Note: the PDK is modified. The flow below ran on ASAP7 with modified .lib files, in which the cells' delays, pin capacitances and power were randomly rescaled. The results are therefore not those of the original ASAP7. The other PDK files (.lef, .gds, wire RC) are unchanged.

$ cat src/rtl/id_ex_hazard_ctrl.sv
// ID/EX hazard controller for the 5-stage MIPS pipeline: load-use and MDU-busy stalls,
// taken-branch flushes, and a saturating stall-cycle counter.
module id_ex_hazard_ctrl #(
  parameter int REG_AW  = 5,
  parameter int MDU_LAT = 4,
  parameter int CNT_W   = 16
) (
  input  logic              clk,
  input  logic              reset,
  input  logic              id_valid,
  input  logic [REG_AW-1:0] id_rs,
  input  logic [REG_AW-1:0] id_rt,
  input  logic              id_uses_rt,
  input  logic              id_is_mdu,
  input  logic              id_reads_hilo,
  input  logic              ex_mem_read,
  input  logic [REG_AW-1:0] ex_rt,
  input  logic              ex_branch_taken,
  output logic              pc_we,
  output logic              ifid_we,
  output logic              ifid_flush,
  output logic              idex_bubble,
  output logic              mdu_busy,
  output logic [CNT_W-1:0]  stall_cnt
);

  localparam int MDU_CW = (MDU_LAT < 1) ? 1 : $clog2(MDU_LAT + 1);
  localparam logic [MDU_CW-1:0] MDU_LOAD = MDU_CW'(MDU_LAT);
  localparam logic [MDU_CW-1:0] MDU_ONE  = MDU_CW'(1);

  localparam logic [0:0] RUN      = 1'b0;
  localparam logic [0:0] MDU_WAIT = 1'b1;

  logic [0:0]        state_q, state_d;
  logic [MDU_CW-1:0] mdu_cnt_q, mdu_cnt_d;
  logic [CNT_W-1:0]  stall_cnt_q, stall_cnt_d;

  logic busy;
  logic lu_haz;
  logic mdu_haz;
  logic mdu_issue;

  assign busy     = (mdu_cnt_q != '0);
  assign mdu_busy = reset & busy;

  // Register $0 is hard-wired to zero, so a load targeting it is never a real dependency.
  assign lu_haz  = id_valid & ex_mem_read & (ex_rt != '0) &
                   ((ex_rt == id_rs) | (id_uses_rt & (ex_rt == id_rt)));
  assign mdu_haz = id_valid & (id_is_mdu | id_reads_hilo) & busy;

  always_comb begin
    pc_we       = 1'b1;
    ifid_we     = 1'b1;
    ifid_flush  = 1'b0;
    idex_bubble = 1'b0;
    if (!reset) begin
      pc_we       = 1'b0;
      ifid_we     = 1'b0;
      ifid_flush  = 1'b1;
      idex_bubble = 1'b1;
    end else if (ex_branch_taken) begin
      ifid_flush  = 1'b1;
      idex_bubble = 1'b1;
    end else if (mdu_haz | lu_haz) begin
      pc_we       = 1'b0;
      ifid_we     = 1'b0;
      idex_bubble = 1'b1;
    end
  end

  // Only a mult/div that actually moves into EX starts the busy window.
  assign mdu_issue = reset & id_valid & id_is_mdu & ~ex_branch_taken & ~mdu_haz & ~lu_haz;

  // A taken branch leaves the counter alone: the op in flight is older than the branch.
  always_comb begin
    mdu_cnt_d = mdu_cnt_q;
    if (mdu_issue) begin
      mdu_cnt_d = MDU_LOAD;
    end else if (busy) begin
      mdu_cnt_d = mdu_cnt_q - MDU_ONE;
    end
  end

  always_comb begin
    state_d = RUN;
    if (!ex_branch_taken && (mdu_haz || state_q == MDU_WAIT)) begin
      state_d = (mdu_cnt_q > MDU_ONE) ? MDU_WAIT : RUN;
    end
  end

  always_comb begin
    stall_cnt_d = stall_cnt_q;
    if (!pc_we && stall_cnt_q != '1) begin
      stall_cnt_d = stall_cnt_q + CNT_W'(1);
    end
  end

  always_ff @(posedge clk or negedge reset) begin
    if (!reset) begin
      state_q     <= RUN;
      mdu_cnt_q   <= '0;
      stall_cnt_q <= '0;
    end else begin
      state_q     <= state_d;
      mdu_cnt_q   <= mdu_cnt_d;
      stall_cnt_q <= stall_cnt_d;
    end
  end

  assign stall_cnt = stall_cnt_q;

endmodule

$ cat config.mk
export PLATFORM = asap7
export DESIGN_NAME = id_ex_hazard_ctrl
export DESIGN_NICKNAME = d
export VERILOG_FILES = /design/src/rtl/id_ex_hazard_ctrl.sv
export SDC_FILE = /design/constraint.sdc
export NUM_CORES = 1
export LEC_CHECK = 0
export BUFFER_PORTS_ARGS = -buffer_cell BUFx2_ASAP7_75t_R
export CAP_MARGIN = 20
export CORE_ASPECT_RATIO = 1.25
export CORE_MARGIN = 2.5
export CORE_UTILIZATION = 53
export CORNER = TC
export CTS_BUF_LIST = BUFx8_ASAP7_75t_R
export DETAILED_ROUTE_END_ITERATION = 10
export PLACE_DENSITY = 0.83
export SLEW_MARGIN = 10
export SYNTH_ARGS = -nofsm -noshare
export SYNTH_HDL_FRONTEND = slang
export SYNTH_SLANG_ARGS = --single-unit
export TC_NLDM_LIB_FILES = /design/modified/asap7sc7p5t_AO_RVT_TT_nldm_211120.lib /design/modified/asap7sc7p5t_INVBUF_RVT_TT_nldm_220122.lib /design/modified/asap7sc7p5t_OA_RVT_TT_nldm_211120.lib /design/modified/asap7sc7p5t_SIMPLE_RVT_TT_nldm_211120.lib /design/modified/asap7sc7p5t_SEQ_RVT_TT_nldm_220123.lib
$ cat constraint.sdc
# times in ps, capacitances in fF
create_clock -name clk -period 325 [get_ports clk]
set_clock_uncertainty 5 [all_clocks]
set_input_delay 16.25 -clock clk [delete_from_list [all_inputs] [get_ports clk]]
set_output_delay 16.25 -clock clk [all_outputs]
set_load 5 [all_outputs]
$ cat asap7_excerpts/config.mk
# Excerpt of asap7/config.mk
# The design's config.mk overrides what is set with ?=.
export DONT_USE_CELLS          = *x1p*_ASAP7* *xp*_ASAP7*
export DONT_USE_CELLS          += SDF* ICG*
export PLACE_DENSITY ?= 0.60
export MIN_ROUTING_LAYER       ?= M2
export MIN_CLK_ROUTING_LAYER   ?= M4
export MAX_ROUTING_LAYER       ?= M7
$ cat asap7_excerpts/tech.lef
# Excerpt of asap7/lef/asap7_tech_1x_201209.lef
LAYER M2
  TYPE ROUTING ;
  DIRECTION HORIZONTAL ;
  WIDTH 0.018 ;
  PITCH 0.045 0.036 ;
END M2
LAYER M3
  TYPE ROUTING ;
  DIRECTION VERTICAL ;
  PITCH 0.036 ;
  WIDTH 0.018 ;
END M3
LAYER M4
  TYPE ROUTING ;
  DIRECTION HORIZONTAL ;
  PITCH 0.048 ;
  WIDTH 0.024 ;
END M4
LAYER M5
  TYPE ROUTING ;
  DIRECTION VERTICAL ;
  PITCH 0.048 ;
  WIDTH 0.024 ;
END M5
LAYER M6
  TYPE ROUTING ;
  DIRECTION HORIZONTAL ;
  PITCH 0.064 ;
  WIDTH 0.032 ;
END M6
LAYER M7
  TYPE ROUTING ;
  DIRECTION VERTICAL ;
  PITCH 0.064 ;
  WIDTH 0.032 ;
  TYPE ROUTING ;
  DIRECTION VERTICAL ;
END M7
# Excerpt of asap7/lef/asap7sc7p5t_28_R_1x_220121a.lef
SITE asap7sc7p5t
  CLASS CORE ;
  SIZE 0.054 BY 0.270 ;
END asap7sc7p5t
$ cat asap7_excerpts/setRC.tcl
# Excerpt of asap7/setRC.tcl
# kohm/um and fF/um, for estimates until the routed wires are extracted.
set_layer_rc -layer M2 -resistance 4.62311E-02 -capacitance 1.84542E-01
set_layer_rc -layer M3 -resistance 3.63251E-02 -capacitance 1.53955E-01
set_layer_rc -layer M4 -resistance 2.03083E-02 -capacitance 1.89434E-01
set_layer_rc -layer M5 -resistance 1.93005E-02 -capacitance 1.71593E-01
set_layer_rc -layer M6 -resistance 1.18619E-02 -capacitance 1.76146E-01
set_layer_rc -layer M7 -resistance 1.25311E-02 -capacitance 1.47030E-01
set_wire_rc -signal -resistance 3.23151E-02 -capacitance 1.73323E-01
set_wire_rc -clock -resistance 5.13971E-02 -capacitance 1.44549E-01
$ cat asap7_excerpts/modified/cells.lib
/* modified .lib: these are not the original PDK's values */
/* An excerpt, not the whole library; the values are the modified ones that the flow read. It holds,
   for a selection of cell families, the type with the most instances after synthesis of the first
   run. Some cells of the worst setup path after layout of the first run are included. Some of that
   path's arcs have their delay table, with only the index points near the path's slews and loads.
   Of an arc's conditions, only those that set its delay on the path are kept. The other tables are
   samples, cut to their first index points. All files have the units and conditions of the first.
   Other cells, attributes and tables are omitted. */
/* /design/modified/asap7sc7p5t_AO_RVT_TT_nldm_211120.lib (modified) */
library (asap7sc7p5t_AO_RVT_TT_nldm_211120) {
  delay_model : table_lookup;
  capacitive_load_unit (1,ff);
  leakage_power_unit : "1pW";
  time_unit : "1ps";
  voltage_unit : "1V";
  nom_voltage : 0.7;
  lu_table_template (delay_template_7x7_x1) {
    variable_1 : input_net_transition;
    variable_2 : total_output_net_capacitance;
  }
  cell (AO21x1_ASAP7_75t_R) {
    area : 0.08748;
    leakage_power () {
      value : 70.3731;
    }
    pin (Y) {
      direction : output;
      function : "(A1 * A2) + (B)";
      timing () {
        related_pin : "A1";
        timing_sense : positive_unate;
        timing_type : combinational;
        cell_rise (delay_template_7x7_x1) {
          index_1 ("5, 10, 20");
          index_2 ("0.72, 1.44");
          values ( \
            "12.2848, 14.696", \
            "13.1011, 15.5111", \
            "14.6005, 17.0131" \
          );
        }
      }
    }
    pin (A1) {
      direction : input;
      capacitance : 0.639429;
    }
    pin (A2) {
      direction : input;
      capacitance : 0.655523;
    }
    pin (B) {
      direction : input;
      capacitance : 0.656348;
    }
  }
}
/* /design/modified/asap7sc7p5t_INVBUF_RVT_TT_nldm_220122.lib (modified) */
library (asap7sc7p5t_INVBUF_RVT_TT_nldm_211120) {
  lu_table_template (delay_template_7x7_x1) {
    variable_1 : input_net_transition;
    variable_2 : total_output_net_capacitance;
  }
  power_lut_template (power_template_7x7_x1) {
    variable_1 : input_transition_time;
    variable_2 : total_output_net_capacitance;
  }
  cell (BUFx2_ASAP7_75t_R) {
    area : 0.0729;
    leakage_power () {
      value : 84.5841;
    }
    pin (Y) {
      direction : output;
      function : "A";
    }
    pin (A) {
      direction : input;
      capacitance : 0.619764;
    }
  }
  cell (BUFx3_ASAP7_75t_R) {
    area : 0.08748;
    pin (Y) {
      direction : output;
      function : "A";
      timing () {
        related_pin : "A";
        timing_sense : positive_unate;
        timing_type : combinational;
        cell_fall (delay_template_7x7_x1) {
          index_1 ("40, 80");
          index_2 ("1.44, 2.88");
          values ( \
            "28.2286, 30.5576", \
            "36.802, 39.3076" \
          );
        }
      }
    }
    pin (A) {
      direction : input;
      capacitance : 0.730324;
    }
  }
  cell (INVx1_ASAP7_75t_R) {
    area : 0.04374;
    leakage_power () {
      value : 33.2532;
    }
    pin (Y) {
      direction : output;
      function : "!A";
      timing () {
        related_pin : "A";
        timing_sense : negative_unate;
        timing_type : combinational;
        cell_rise (delay_template_7x7_x1) {
          index_1 ("5, 10");
          index_2 ("0.72, 1.44");
          values ( \
            "3.72986, 5.31428", \
            "4.69765, 6.27259" \
          );
        }
      }
      internal_power () {
        related_pin : "A";
        rise_power (power_template_7x7_x1) {
          index_1 ("5, 10, 20");
          index_2 ("0.72, 1.44");
          values ( \
            "0.106987, 0.109786", \
            "0.102289, 0.104929", \
            "0.100641, 0.102311" \
          );
        }
      }
    }
    pin (A) {
      direction : input;
      capacitance : 0.675722;
    }
  }
}
/* /design/modified/asap7sc7p5t_OA_RVT_TT_nldm_211120.lib (modified) */
library (asap7sc7p5t_OA_RVT_TT_nldm_211120) {
  lu_table_template (delay_template_7x7_x1) {
    variable_1 : input_net_transition;
    variable_2 : total_output_net_capacitance;
  }
  cell (OAI21x1_ASAP7_75t_R) {
    area : 0.11664;
    leakage_power () {
      value : 70.0425;
    }
    pin (Y) {
      direction : output;
      function : "(!A1 * !A2) + (!B)";
      timing () {
        related_pin : "A1";
        timing_sense : negative_unate;
        timing_type : combinational;
        cell_rise (delay_template_7x7_x1) {
          index_1 ("5, 10");
          index_2 ("0.72, 1.44, 2.88");
          values ( \
            "5.99233, 7.64521, 10.9256", \
            "6.87219, 8.54166, 11.8427" \
          );
        }
      }
    }
    pin (A1) {
      direction : input;
      capacitance : 1.40162;
    }
    pin (A2) {
      direction : input;
      capacitance : 1.20015;
    }
    pin (B) {
      direction : input;
      capacitance : 1.57587;
    }
  }
}
/* /design/modified/asap7sc7p5t_SIMPLE_RVT_TT_nldm_211120.lib (modified) */
library (asap7sc7p5t_SIMPLE_RVT_TT_nldm_211120) {
  lu_table_template (delay_template_7x7_x1) {
    variable_1 : input_net_transition;
    variable_2 : total_output_net_capacitance;
  }
  power_lut_template (power_template_7x7_x1) {
    variable_1 : input_transition_time;
    variable_2 : total_output_net_capacitance;
  }
  cell (AND3x1_ASAP7_75t_R) {
    area : 0.08748;
    leakage_power () {
      value : 52.3952;
    }
    pin (Y) {
      direction : output;
      function : "(A * B * C)";
      timing () {
        related_pin : "B";
        timing_sense : positive_unate;
        timing_type : combinational;
        cell_fall (delay_template_7x7_x1) {
          index_1 ("5, 10, 20");
          index_2 ("0.72, 1.44, 2.88, 5.76");
          values ( \
            "12.924, 15.2942, 19.6384, 28.0341", \
            "14.5605, 16.9405, 21.2908, 29.6903", \
            "17.5849, 19.9703, 24.3268, 32.7511" \
          );
        }
      }
    }
    pin (A) {
      direction : input;
      capacitance : 0.524882;
    }
    pin (B) {
      direction : input;
      capacitance : 0.492183;
    }
    pin (C) {
      direction : input;
      capacitance : 0.491538;
    }
  }
  cell (NAND2x1_ASAP7_75t_R) {
    area : 0.08748;
    leakage_power () {
      value : 53.8289;
    }
    pin (Y) {
      direction : output;
      function : "(!A) + (!B)";
      timing () {
        related_pin : "A";
        timing_sense : negative_unate;
        timing_type : combinational;
        cell_rise (delay_template_7x7_x1) {
          index_1 ("5, 10");
          index_2 ("0.72, 1.44");
          values ( \
            "8.19791, 10.5396", \
            "9.55307, 11.9717" \
          );
        }
      }
    }
    pin (A) {
      direction : input;
      capacitance : 1.25753;
    }
    pin (B) {
      direction : input;
      capacitance : 1.25772;
    }
  }
  cell (NOR2x1_ASAP7_75t_R) {
    area : 0.08748;
    leakage_power () {
      value : 32.8251;
    }
    pin (Y) {
      direction : output;
      function : "(!A * !B)";
      timing () {
        related_pin : "A";
        timing_sense : negative_unate;
        timing_type : combinational;
        cell_rise (delay_template_7x7_x1) {
          index_1 ("5, 10, 20");
          index_2 ("0.72, 1.44");
          values ( \
            "6.93212, 9.02769", \
            "8.05518, 10.1673", \
            "9.83828, 12.1885" \
          );
        }
      }
    }
    pin (A) {
      direction : input;
      capacitance : 1.1816;
    }
    pin (B) {
      direction : input;
      capacitance : 1.20027;
    }
  }
  cell (OR4x1_ASAP7_75t_R) {
    area : 0.10206;
    leakage_power () {
      value : 37.3073;
    }
    pin (Y) {
      direction : output;
      function : "(A) + (B) + (C) + (D)";
      timing () {
        related_pin : "C";
        timing_sense : positive_unate;
        timing_type : combinational;
        cell_fall (delay_template_7x7_x1) {
          index_1 ("5, 10, 20");
          index_2 ("5.76, 11.52");
          values ( \
            "60.5715, 81.2531", \
            "61.671, 82.3534", \
            "63.8019, 84.4915" \
          );
        }
      }
    }
    pin (A) {
      direction : input;
      capacitance : 0.637907;
    }
    pin (B) {
      direction : input;
      capacitance : 0.590485;
    }
    pin (C) {
      direction : input;
      capacitance : 0.586121;
    }
    pin (D) {
      direction : input;
      capacitance : 0.606938;
    }
  }
  cell (TIEHIx1_ASAP7_75t_R) {
    area : 0.04374;
    leakage_power () {
      value : 0.324428;
    }
    pin (H) {
      direction : output;
      function : "1";
    }
  }
  cell (XNOR2x1_ASAP7_75t_R) {
    area : 0.17496;
    leakage_power () {
      value : 134.762;
    }
    pin (Y) {
      direction : output;
      function : "(A * B) + (!A * !B)";
      timing () {
        related_pin : "B";
        timing_sense : negative_unate;
        timing_type : combinational;
        when : "!A";
        cell_rise (delay_template_7x7_x1) {
          index_1 ("10, 20, 40");
          index_2 ("0.72, 1.44, 2.88");
          values ( \
            "8.28202, 10.3884, 14.4902", \
            "10.0607, 12.3111, 16.411", \
            "12.6328, 15.3056, 20.0359" \
          );
        }
      }
      internal_power () {
        related_pin : "B";
        when : "!A";
        rise_power (power_template_7x7_x1) {
          index_1 ("5, 10, 20");
          index_2 ("0.72, 1.44, 2.88");
          values ( \
            "0.19357, 0.19471, 0.195299", \
            "0.191964, 0.192937, 0.19455", \
            "0.190195, 0.190998, 0.192529" \
          );
        }
      }
    }
    pin (A) {
      direction : input;
      capacitance : 1.94504;
    }
    pin (B) {
      direction : input;
      capacitance : 1.94093;
    }
  }
}
/* /design/modified/asap7sc7p5t_SEQ_RVT_TT_nldm_220123.lib (modified) */
library (asap7sc7p5t_SEQ_RVT_TT_nldm_220123) {
  lu_table_template (delay_template_7x7) {
    variable_1 : input_net_transition;
    variable_2 : total_output_net_capacitance;
  }
  power_lut_template (passive_power_template_7x1) {
    variable_1 : input_transition_time;
  }
  cell (DFFASRHQNx1_ASAP7_75t_R) {
    area : 0.37908;
    leakage_power () {
      value : 219.302;
    }
    pin (QN) {
      direction : output;
      function : "IQN";
      timing () {
        related_pin : "CLK";
        timing_sense : non_unate;
        timing_type : rising_edge;
        cell_fall (delay_template_7x7) {
          index_1 ("10, 20");
          index_2 ("1.44, 2.88, 5.76");
          values ( \
            "44.8934, 51.7091, 61.7809", \
            "47.4127, 54.2297, 64.3033" \
          );
        }
      }
    }
    pin (CLK) {
      direction : input;
      capacitance : 0.578624;
      internal_power () {
        when : "(!D * !RESETN * !SETN * !QN)";
        rise_power (passive_power_template_7x1) {
          index_1 ("5, 10, 20");
          values ( \
            "0.157538, 0.155824, 0.152945" \
          );
        }
      }
    }
    pin (D) {
      direction : input;
      capacitance : 0.702099;
    }
    pin (RESETN) {
      direction : input;
      capacitance : 0.924737;
    }
    pin (SETN) {
      direction : input;
      capacitance : 1.34931;
    }
    ff (IQN,IQNN) {
      clear : "!SETN";
      clocked_on : "CLK";
      next_state : "!D";
      preset : "!RESETN";
    }
  }
}
(results with the modified .lib)
### The excerpt's cells in the synthesized netlist of the first run

Instances and area
* INVx1: count 22, area of all instances 0.962 sq um
* DFFASRHQNx1: count 19, area of all instances 7.203 sq um
* XNOR2x1: count 13, area of all instances 2.274 sq um
* AND3x1: count 6, area of all instances 0.525 sq um
* NAND2x1: count 6, area of all instances 0.525 sq um
* OAI21x1: count 4, area of all instances 0.467 sq um
* OR4x1: count 3, area of all instances 0.306 sq um
* AO21x1: count 3, area of all instances 0.262 sq um
* NOR2x1: count 3, area of all instances 0.262 sq um
* BUFx2: count 2, area of all instances 0.146 sq um
* TIEHIx1: count 1, area of all instances 0.044 sq um
* other types (16): count 39, area of all instances 4.709 sq um
* all cells: count 121, area of all instances 17.686 sq um

### Slew, load and delay along the final worst setup path of the first run

With extracted wires. A load is pins plus wire; the timer also models wire resistance, so a delay can differ from the table's value at that load.

* path kind: reg2reg
* launch clock arrival: 45.6 ps

Arc by arc
* DFFASRHQNx1: arc CLK -> QN, edge in and out rise -> fall, wire delay to the input 0.0 ps, input transition 16.3 ps, output load 3.63 fF, cell delay 55.7 ps, arrival at the output 101.3 ps
* OR5x1: arc A -> Y, edge in and out fall -> fall, wire delay to the input 0.3 ps, input transition 33.2 ps, output load 2.12 fF, cell delay 53.6 ps, arrival at the output 155.2 ps
* OR4x2: arc D -> Y, edge in and out fall -> fall, wire delay to the input 0.2 ps, input transition 28.3 ps, output load 1.52 fF, cell delay 52.5 ps, arrival at the output 207.9 ps
* OR4x1: arc C -> Y, edge in and out fall -> fall, wire delay to the input 0.1 ps, input transition 18.1 ps, output load 6.15 fF, cell delay 64.3 ps, arrival at the output 272.4 ps
* BUFx3: arc A -> Y, edge in and out fall -> fall, wire delay to the input 0.9 ps, input transition 55.0 ps, output load 1.81 fF, cell delay 32.0 ps, arrival at the output 305.3 ps
* AND3x1: arc B -> Y, edge in and out fall -> fall, wire delay to the input 0.1 ps, input transition 10.6 ps, output load 2.11 fF, cell delay 19.0 ps, arrival at the output 324.4 ps
* XNOR2x1: arc B -> Y, edge in and out fall -> rise, wire delay to the input 0.3 ps, input transition 16.9 ps, output load 0.76 fF, cell delay 9.6 ps, arrival at the output 334.3 ps

* arrival time: 334.4 ps
* required time: 351.4 ps
* slack: 17.0 ps

(results with the modified .lib)
==> results.toml, run 1 <==
[status]
status = "finished clean"

[layout]
post-route-util_pct = 76.09
final_cell_mix = "45 x BUFx2, 23 x INVx1, 19 x DFFASRHQNx1, 19 x TIEHIx1, 13 x XNOR2x1"
final_net_count = 216
syn_to_final_growth_pct = 35.61
finalInstanceArea_um2 = 23.98
n_antenna_cell = 0
drive_gt1_share_pct = 42.19
mostFrequentLayoutCell = "BUFx2"

[sta]
finalSetupViolCount = 0
hold_slack_ps = 0.1395
drv_slew = 0
max_freq_ghz = 3.247
period_minus_slack_ps = 308.0
setup-tns-final_ps = 0
fin_ws_ps = 16.99
rsz0062_at_grt = "no"
slew-limit-headroom_pct = 75.65
finalCritPeriodShare_pct = 94.77
hold_viol_final = 0
worst_slew_pin_slew_ps = 77.92

[setup_path]
crit_family = "simple AND/OR/NAND/NOR gates"
crit_path_max_incr_delay_ps = 64
path_class = "register to register"
rrSetupSlack_ps = 17
cp.required_ps = 351
arrival_ps = 334
rr_startpoint = "stall_cnt[4]"
worstRegToRegCells = 6
worstSetupStartpointType = "register"
critPathCaptureType = "register"
crit_path_cell_trace = "OR5x1 > OR4x2 > OR4x1 > BUFx3 > AND3x1 > XNOR2x1"
r2r_end = "stall_cnt[10]"
crit_fanout = 9
critical-path-slowest-cell = "OR4x1"
path_buf_inv = 1

[clock_network]
cts_hold_buf = 2
cts_tree = "done"
cts_buffers = 3
clockBufferDepth = 2
clk_pin_slew_worst_paths_ps = 16
root_buffer = "BUFx8"
cts_htree_levels = 1
post_cts_resized = 0
cts_setup_buffers = 0
cts.sinks = 19
worstSkewPairLatency_ps = 46

[placed_design]
place_ws_ps = 19.50
dpl_cell_area_um2 = 23.27
hpwl_um = 355.7
place.gp.congestion = 0.4878
io_buffers = 43

[synth]
synth.cell_area_um2 = 17.69
synth-warning-count = 1
synth-main-ff-cell = "DFFASRHQNx1"
ys_ff_latch = 19
syn_inst = 121
ys_types = 27
ys_seq_area_share_pct = 40.73
ys_async_sr_fraction_pct = 100.0
synth.avg_cell_area_um2 = 0.1462

[die]
die_area_um2 = 116.5
die_width_um = 10.17
die_h_um = 11.46
start_util_pct = 56.11
core_area_um2 = 31.52
io_pins = 44
row_count = 23

[detailed_routing]
m2_length_um = 109
routed_wl_um = 401
dr.pass1.iters = 2
drc_errors = 0
dr_wl_m4_um = 75
dr_wl_m3_um = 196
via_per_inst = 5.538
vias = 1318
first_iter_violations = 19
wl_per_cell_um = 1.685
drtAntennaViolNets = 0

[power_and_ir_drop]
p_leak_uw = 0.01310
p_per_area_nw_per_um2 = 5290
vdd.ir_drop.worst_v = 0.004894

[global_routing]
grt.total_usage_pct = 4.316
grt_pass1_wl_um = 637
grt_start_max_net_pins = 23
gr-total-overflow = 0
grt_pass1_vias = 1269

[hold_path]
hold_path_class = "primary input to async pin"

[job]
drv_cap = 0
[logic make-up (layout without fill, tap and decap cells)]
kind of cell              count (synthesis)  in the layout  share of synthesized area [%]
AOI/OAI and AO/OA                        11             11                          6.595
xor gates and xnor gates                 23             23                          21.93
buffers and inverters                    25             78                          7.090
DFF                                      19             19                          40.73
other                                     1             19                         0.2473
and+or+nand+nor                          42             42                          23.41
[final cells by class]
cell class,count,area (um2)
fill,163,7.538
tap,46,1.341
multi-input combinational,76,9.185
inverter,22,0.9623
clock inverter,1,0.04374
timing repair buffer,52,3.893
sequential,19,7.203
clock buffer,3,0.5249
tie,19,0.8311
[routing by layer]
metal | vias up | global-route usage [%] | part of all wire, %
M4 | 23 | 4.071 | 19
M1 | 495 | - | -
M3 | 111 | 8.681 | 49
M6 | 0 | 0 | 0
M2 | 689 | 6.972 | 27
M7 | - | 0 | 0
M5 | 0 | 1.495 | 5.0
[synthesized netlist by cell type (2+ instances only)]
cell type	n	area share, %
OAI21x1	4	2.6
BUFx2	2	0.82
XNOR2x2	10	9.1
AND4x2	3	2.0
DFFASRHQNx1	19	41
NAND2x1	6	3.0
AND4x1	4	2.3
OR3x1	3	1.5
AND3x1	6	3.0
NOR2x1	3	1.5
OR4x1	3	1.7
AO21x1	3	1.5
OA21x2	2	1.2
INVx1	22	5.4
XNOR2x1	13	13
AND2x2	4	2.0
AND3x2	4	2.3
[report_power, final]
group          leakage, uW  switching [uW]  internal (uW)
Combinational      0.00977            24.8           13.6
Sequential         0.00287            3.96           36.2
Clock             0.000461            25.1           23.2
Total               0.0131            53.9           72.9
[through the flow]
stage / power (uW) / std cells
6_report: 126.9 / 238
5_1_grt: 132.1 / 238
4_1_cts: 127.9 / 238
3_5_place_dp: 78.16 / 232
3_3_place_gp: 77.29 / 232
2_1_floorplan: 66.83 / 139
[how the worst max path moves through the flow]
stage | slack [ps] | end | startpoint | depth (start not counted)
6_report | 17 | stall_cnt[10] | stall_cnt[4] | 6
3_3_place_gp | 24 | stall_cnt[10] | stall_cnt[4] | 6
4_1_cts | 20 | stall_cnt[10] | stall_cnt[4] | 6
3_5_place_dp | 20 | stall_cnt[4] | stall_cnt[4] | 6
5_1_grt | 12 | stall_cnt[10] | stall_cnt[4] | 6
2_1_floorplan | 30 | stall_cnt[8] | stall_cnt[3] | 6
[registers in the layout (all words and copies together) (netlist names)]
| signal | flops |
|---|---|
| stall_cnt | 16 |
| mdu_cnt_q | 3 |
(Power assumes the default switching activity.)
==> run 2: changes to the inputs <==
HOLD_SLACK_MARGIN = 10.0   (was not set)
(results with the modified .lib)
==> run 2 against run 1 <==
Effect of this change:
- clock power hardly changed
- die area stayed put
- register-to-register slack hardly changed
- final area is 0.61% higher
- wire length is 0.25% higher
- core utilization is 0.46 points higher
- non-clock buffer count is 2 higher
- final cell count is 0.84% higher
==> results.toml, run 2 (synthesized netlist as in run 1, its figures left out) <==
[setup_path]
cp.required_ps = 351
arrival_ps = 334
crit_path_max_incr_delay_ps = 64
crit_family = "simple AND/OR/NAND/NOR gates"
critical-path-slowest-cell = "OR4x1"
crit_fanout = 9
worstSetupStartpointType = "register"
path_class = "register to register"
critPathCaptureType = "register"
crit_path_cell_trace = "OR5x1 > OR4x2 > OR4x1 > BUFx3 > AND3x1 > XNOR2x1"
path_buf_inv = 1

[job]
drv_cap = 0

[clock_network]
clockBufferDepth = 2
cts_setup_buffers = 0
cts.sinks = 19
cts_hold_buf = 4
post_cts_resized = 0
worstSkewPairLatency_ps = 46
root_buffer = "BUFx8"
clk_pin_slew_worst_paths_ps = 16
cts_buffers = 3
cts_tree = "done"
cts_htree_levels = 1

[placed_design]
dp.cells = 232
dpl_cell_area_um2 = 23.27
hpwl_um = 355.7
place_ws_ps = 19.50
io_buffers = 43
place.gp.congestion = 0.4878

[sta]
worst_slew_pin_slew_ps = 77.66
finalCritPeriodShare_pct = 94.78
slew-limit-headroom_pct = 75.73
hold_viol_final = 0
period_minus_slack_ps = 308.0
max_freq_ghz = 3.246
drv_slew = 0
finalSetupViolCount = 0
setup-tns-final_ps = 0
rsz0062_at_grt = "no"
fin_ws_ps = 16.97

[detailed_routing]
vias = 1316
first_iter_violations = 19
drc_errors = 0
dr.pass1.iters = 2
via_per_inst = 5.483
drtAntennaViolNets = 0
routed_wl_um = 402
wl_per_cell_um = 1.675

[power_and_ir_drop]
p_per_area_nw_per_um2 = 5285
comb_power_share_pct = 30.6
p_int_uw = 73.27
clock_power_share_pct = 38.0
p_leak_uw = 0.01322
seqPwrFrac_pct = 31.5
power_switching_uw = 54.23
power.switching_fraction_pct = 42.53
vdd.ir_drop.worst_v = 0.004915

[layout]
post-route-util_pct = 76.55
final_net_count = 218
syn_to_final_growth_pct = 36.44
n_antenna_cell = 0
fill_cells = 161
largest_reg_flops = 16
fin_cells = 240
mostFrequentLayoutCell = "BUFx2"
drive_gt1_share_pct = 42.78
finalInstanceArea_um2 = 24.13
final_cell_mix = "47 x BUFx2, 23 x INVx1, 19 x DFFASRHQNx1, 19 x TIEHIx1, 13 x XNOR2x1"

[status]
status = "finished clean"

[global_routing]
grt_pass1_vias = 1281
gr-total-overflow = 0
top_usage_layer = "M3"
m4_usage_pct = 4.071
grtUsagem3_pct = 8.732
use_m2_pct = 6.972
grt_start_max_net_pins = 23
grt_pass1_wl_um = 639
grt.total_usage_pct = 4.328

[die]
die_area_um2 = 116.5
start_util_pct = 56.11
io_pins = 44
die_width_um = 10.17
row_count = 23
core_area_um2 = 31.52
die_h_um = 11.46

[hold_path]
hold_path_class = "primary input to async pin"
run 2: cell count changes in the layout (fill, tap and decap cells not counted), sizes merged:
cell	delta
BUF	+2
run 2: worst reg2reg max path, stage by stage, from the launching register on:
cell	delay, ps
DFFASRHQNx1	56
OR5x1	54
OR4x2	53
OR4x1	64
BUFx3	33
AND3x1	19
XNOR2x1	10
run 2: worst paths after layout:
kind	cells past startpoint	endpoint	start	slack (ps)
worst min register to register	1	stall_cnt[15]	stall_cnt[15]	40
worst max-delay path	6	stall_cnt[10]	stall_cnt[4]	17
max in group asynchronous	3	stall_cnt[12]	reset	277
worst min-delay path	3	stall_cnt[10]	reset	16
worst max register to register	6	stall_cnt[10]	stall_cnt[4]	17
min in group clk	4	mdu_cnt_q[2]	id_is_mdu	22
run 2: routing by layer:
| layer | up-vias | routed length (um) |
|---|---|---|
| M1 | 499 | - |
| M2 | 686 | 108 |
| M3 | 108 | 197 |
| M4 | 23 | 76 |
| M5 | 0 | 20 |
| M6 | 0 | 0 |
| M7 | - | 0 |
run 2: layout make-up:
type	count	area [um2]	area share [%]
clock buffers	3	0.5249	2.175
clock inverters	1	0.04374	0.1813
inverters	22	0.9623	3.988
multi-input cells	76	9.185	38.07
flip-flops and latches	19	7.203	29.85
well taps	46	1.341	5.559
tie cells	19	0.8311	3.444
repair buffers	54	4.039	16.74
run 2: stage by stage:
stage	hold slack, ps	power (uW)
after floorplan	-4.622	66.83
after global placement	40.18	77.29
after detailed placement	40.79	78.16
after CTS	18.12	128.4
after global routing	21.07	132.7
final	15.84	127.5
run 2: power groups by stage:
stage | logic (uW) | registers (uW) | clock network, uW
finish | 39.0 | 40.2 | 48.4
global route | 41.4 | 40.5 | 50.8
CTS | 39.1 | 40.2 | 49.1
detailed placement | 37.1 | 41.1 | 0
global placement | 36.5 | 40.8 | 0
floorplan | 26.2 | 40.6 | 0
==> run 3: changes to the inputs <==
CELL_PAD_IN_SITES_DETAIL_PLACEMENT = 2   (was not set)
CELL_PAD_IN_SITES_GLOBAL_PLACEMENT = 2   (was not set)
CORE_ASPECT_RATIO = 1.5   (was 1.25)
CORE_UTILIZATION = 34   (was 53)
PLACE_DENSITY = not set   (was 0.83)
PLACE_DENSITY_LB_ADDON = 0.1   (was not set)
clock period = 285 ps   (was 325 ps; I/O delays follow)
(results with the modified .lib)
==> run 3 against run 2 <==
Effect of this change:
- first-iteration DRC count shrank 26%
- register-to-register slack lost 15 ps
- hold slack gained 3.5 ps
- combinational power grew 18%
- critical path depth is the same
- global-route usage shrank 0.21 points
- sequential share of layout area shrank 1.6 points
- wire length grew 24%
- clock-buffer cell count is the same
- core utilization shrank 24 points
==> results.toml, run 3 (synthesized netlist as in run 1, its figures left out) <==
[detailed_routing]
drtAntennaViolNets = 0
via_per_inst = 4.932
dr_wl_m3_um = 272
routed_wl_um = 499
first_iter_violations = 14
wl_per_cell_um = 1.883
drc_errors = 0
dr_wl_m4_um = 94
dr.pass1.iters = 2
m2_length_um = 116
vias = 1307

[placed_design]
dp.cells = 254
io_buffers = 43
hpwl_um = 435.7
place.gp.congestion = 0.4994
dpl_cell_area_um2 = 24.38

[power_and_ir_drop]
p_total_uw = 148.4
p_leak_uw = 0.01445
p_per_area_nw_per_um2 = 5823
vdd.ir_drop.worst_v = 0.002825

[layout]
final_net_count = 227
post-route-util_pct = 52.21
syn_to_final_growth_pct = 44.10
largest_reg_flops = 16
n_antenna_cell = 0
final_cell_mix = "48 x BUFx2, 23 x INVx1, 19 x DFFASRHQNx1, 19 x TIEHIx1"
drive_gt1_share_pct = 45.32
finalInstanceArea_um2 = 25.49
mostFrequentLayoutCell = "BUFx2"
fin_cells = 265

[hold_path]
hold_path_class = "primary input to register"
hp-start = "id_is_mdu"

[clock_network]
worstSkewPairLatency_ps = 46
cts.sinks = 19
cts_buffers = 3
root_buffer = "BUFx8"
cts_tree = "done"
cts_htree_levels = 1
clockBufferDepth = 2
clk_pin_slew_worst_paths_ps = 16
post_cts_resized = 0

[setup_path]
crit_path_cell_trace = "OR5x1 > OR4x2 > OR4x1 > BUFx6f > AND3x2 > XNOR2x1"
crit_family = "simple AND/OR/NAND/NOR gates"
crit_path_max_incr_delay_ps = 56
arrival_ps = 311
cp.required_ps = 312
critPathCaptureType = "register"
worstSetupStartpointType = "register"
crit_fanout = 8
startpoint = "stall_cnt[2]"
critical-path-slowest-cell = "OR5x1"
rrSetupSlack_ps = 2
path_class = "register to register"
rr_startpoint = "stall_cnt[2]"
path_buf_inv = 1

[die]
io_pins = 44
row_count = 31
core_area_um2 = 48.81
start_util_pct = 36.23
die_width_um = 10.89
die_area_um2 = 150.6
die_h_um = 13.83

[sta]
finalCritPeriodShare_pct = 99.43
hold_viol_final = 0
hold_slack_ps = 19.39
finalSetupViolCount = 0
drv_slew = 0
max_freq_ghz = 3.529
slew-limit-headroom_pct = 75.11
worst_slew_pin_slew_ps = 79.64
period_minus_slack_ps = 283.4
rsz0062_at_grt = "yes"

[global_routing]
gr-total-overflow = 0
grt_pass1_vias = 1471
grt.total_usage_pct = 4.115
grt_start_max_net_pins = 23
grt_pass1_wl_um = 770

[status]
status = "finished clean"

[job]
drv_cap = 0
## run 3: area by class of cell
cell class                      instances  area, um2
Fill cell                             360      23.33
Multi-Input combinational cell         76      9.185
Sequential cell                        19      7.203
Timing Repair Buffer                   63      4.928
Tap cell                               62      1.808
Inverter                               22     0.9623
Tie cell                               19     0.8311
Clock buffer                            3     0.5249
Clock inverter                          1    0.04374
## run 3: path summary, 6_finish.rpt
path | endpoint | cells after the start
max reg2reg | stall_cnt[8] | 6
min in group asynchronous | stall_cnt[14] | 4
min | mdu_cnt_q[2] | 4
max | stall_cnt[8] | 6
min reg2reg | mdu_cnt_q[1] | 1
max in group asynchronous | stall_cnt[13] | 4
## run 3: power by group
part / total (uW) / internal [uW] / switching [uW]
clock network: 56.6 / 26.5 / 30.1
registers: 45.7 / 41.2 / 4.46
logic: 46.1 / 16.2 / 29.9
total: 148 / 83.9 / 64.5
## run 3: worst min-delay path, delay by kind of cell
kind | cells | cell delay (ps)
buffers and inverters | 2 | 35
AOI/OAI and AO/OA | 1 | 18
and+or+nand+nor | 1 | 14
## run 3: repair_timing
action / CTS / global route
hold buffers: 5 / 0
pin swaps: 2 / 3
endpoints found under the setup margin: 6 / 12
setup buffers: 1 / 1
hold endpoints to repair: 20 / 0
## run 3: layer usage
metal | track usage, % | share of wire (%) | up-vias
M1 | - | - | 516
M2 | 4.918 | 23 | 698
M3 | 9.577 | 55 | 75
M4 | 4.392 | 19 | 18
M5 | 1.168 | 3.2 | 0
M6 | 0 | 0 | 0
M7 | 0 | 0 | -
## run 3: stage by stage
stage | TNS [ps] | worst slack (ps)
2_1_floorplan | -94.44 | -9.367
3_3_place_gp | 0 | 3.633
3_5_place_dp | -3.418 | -3.418
4_1_cts | -0.1812 | -0.1354
5_1_grt | -27.55 | -4.571
6_report | 0 | 1.632
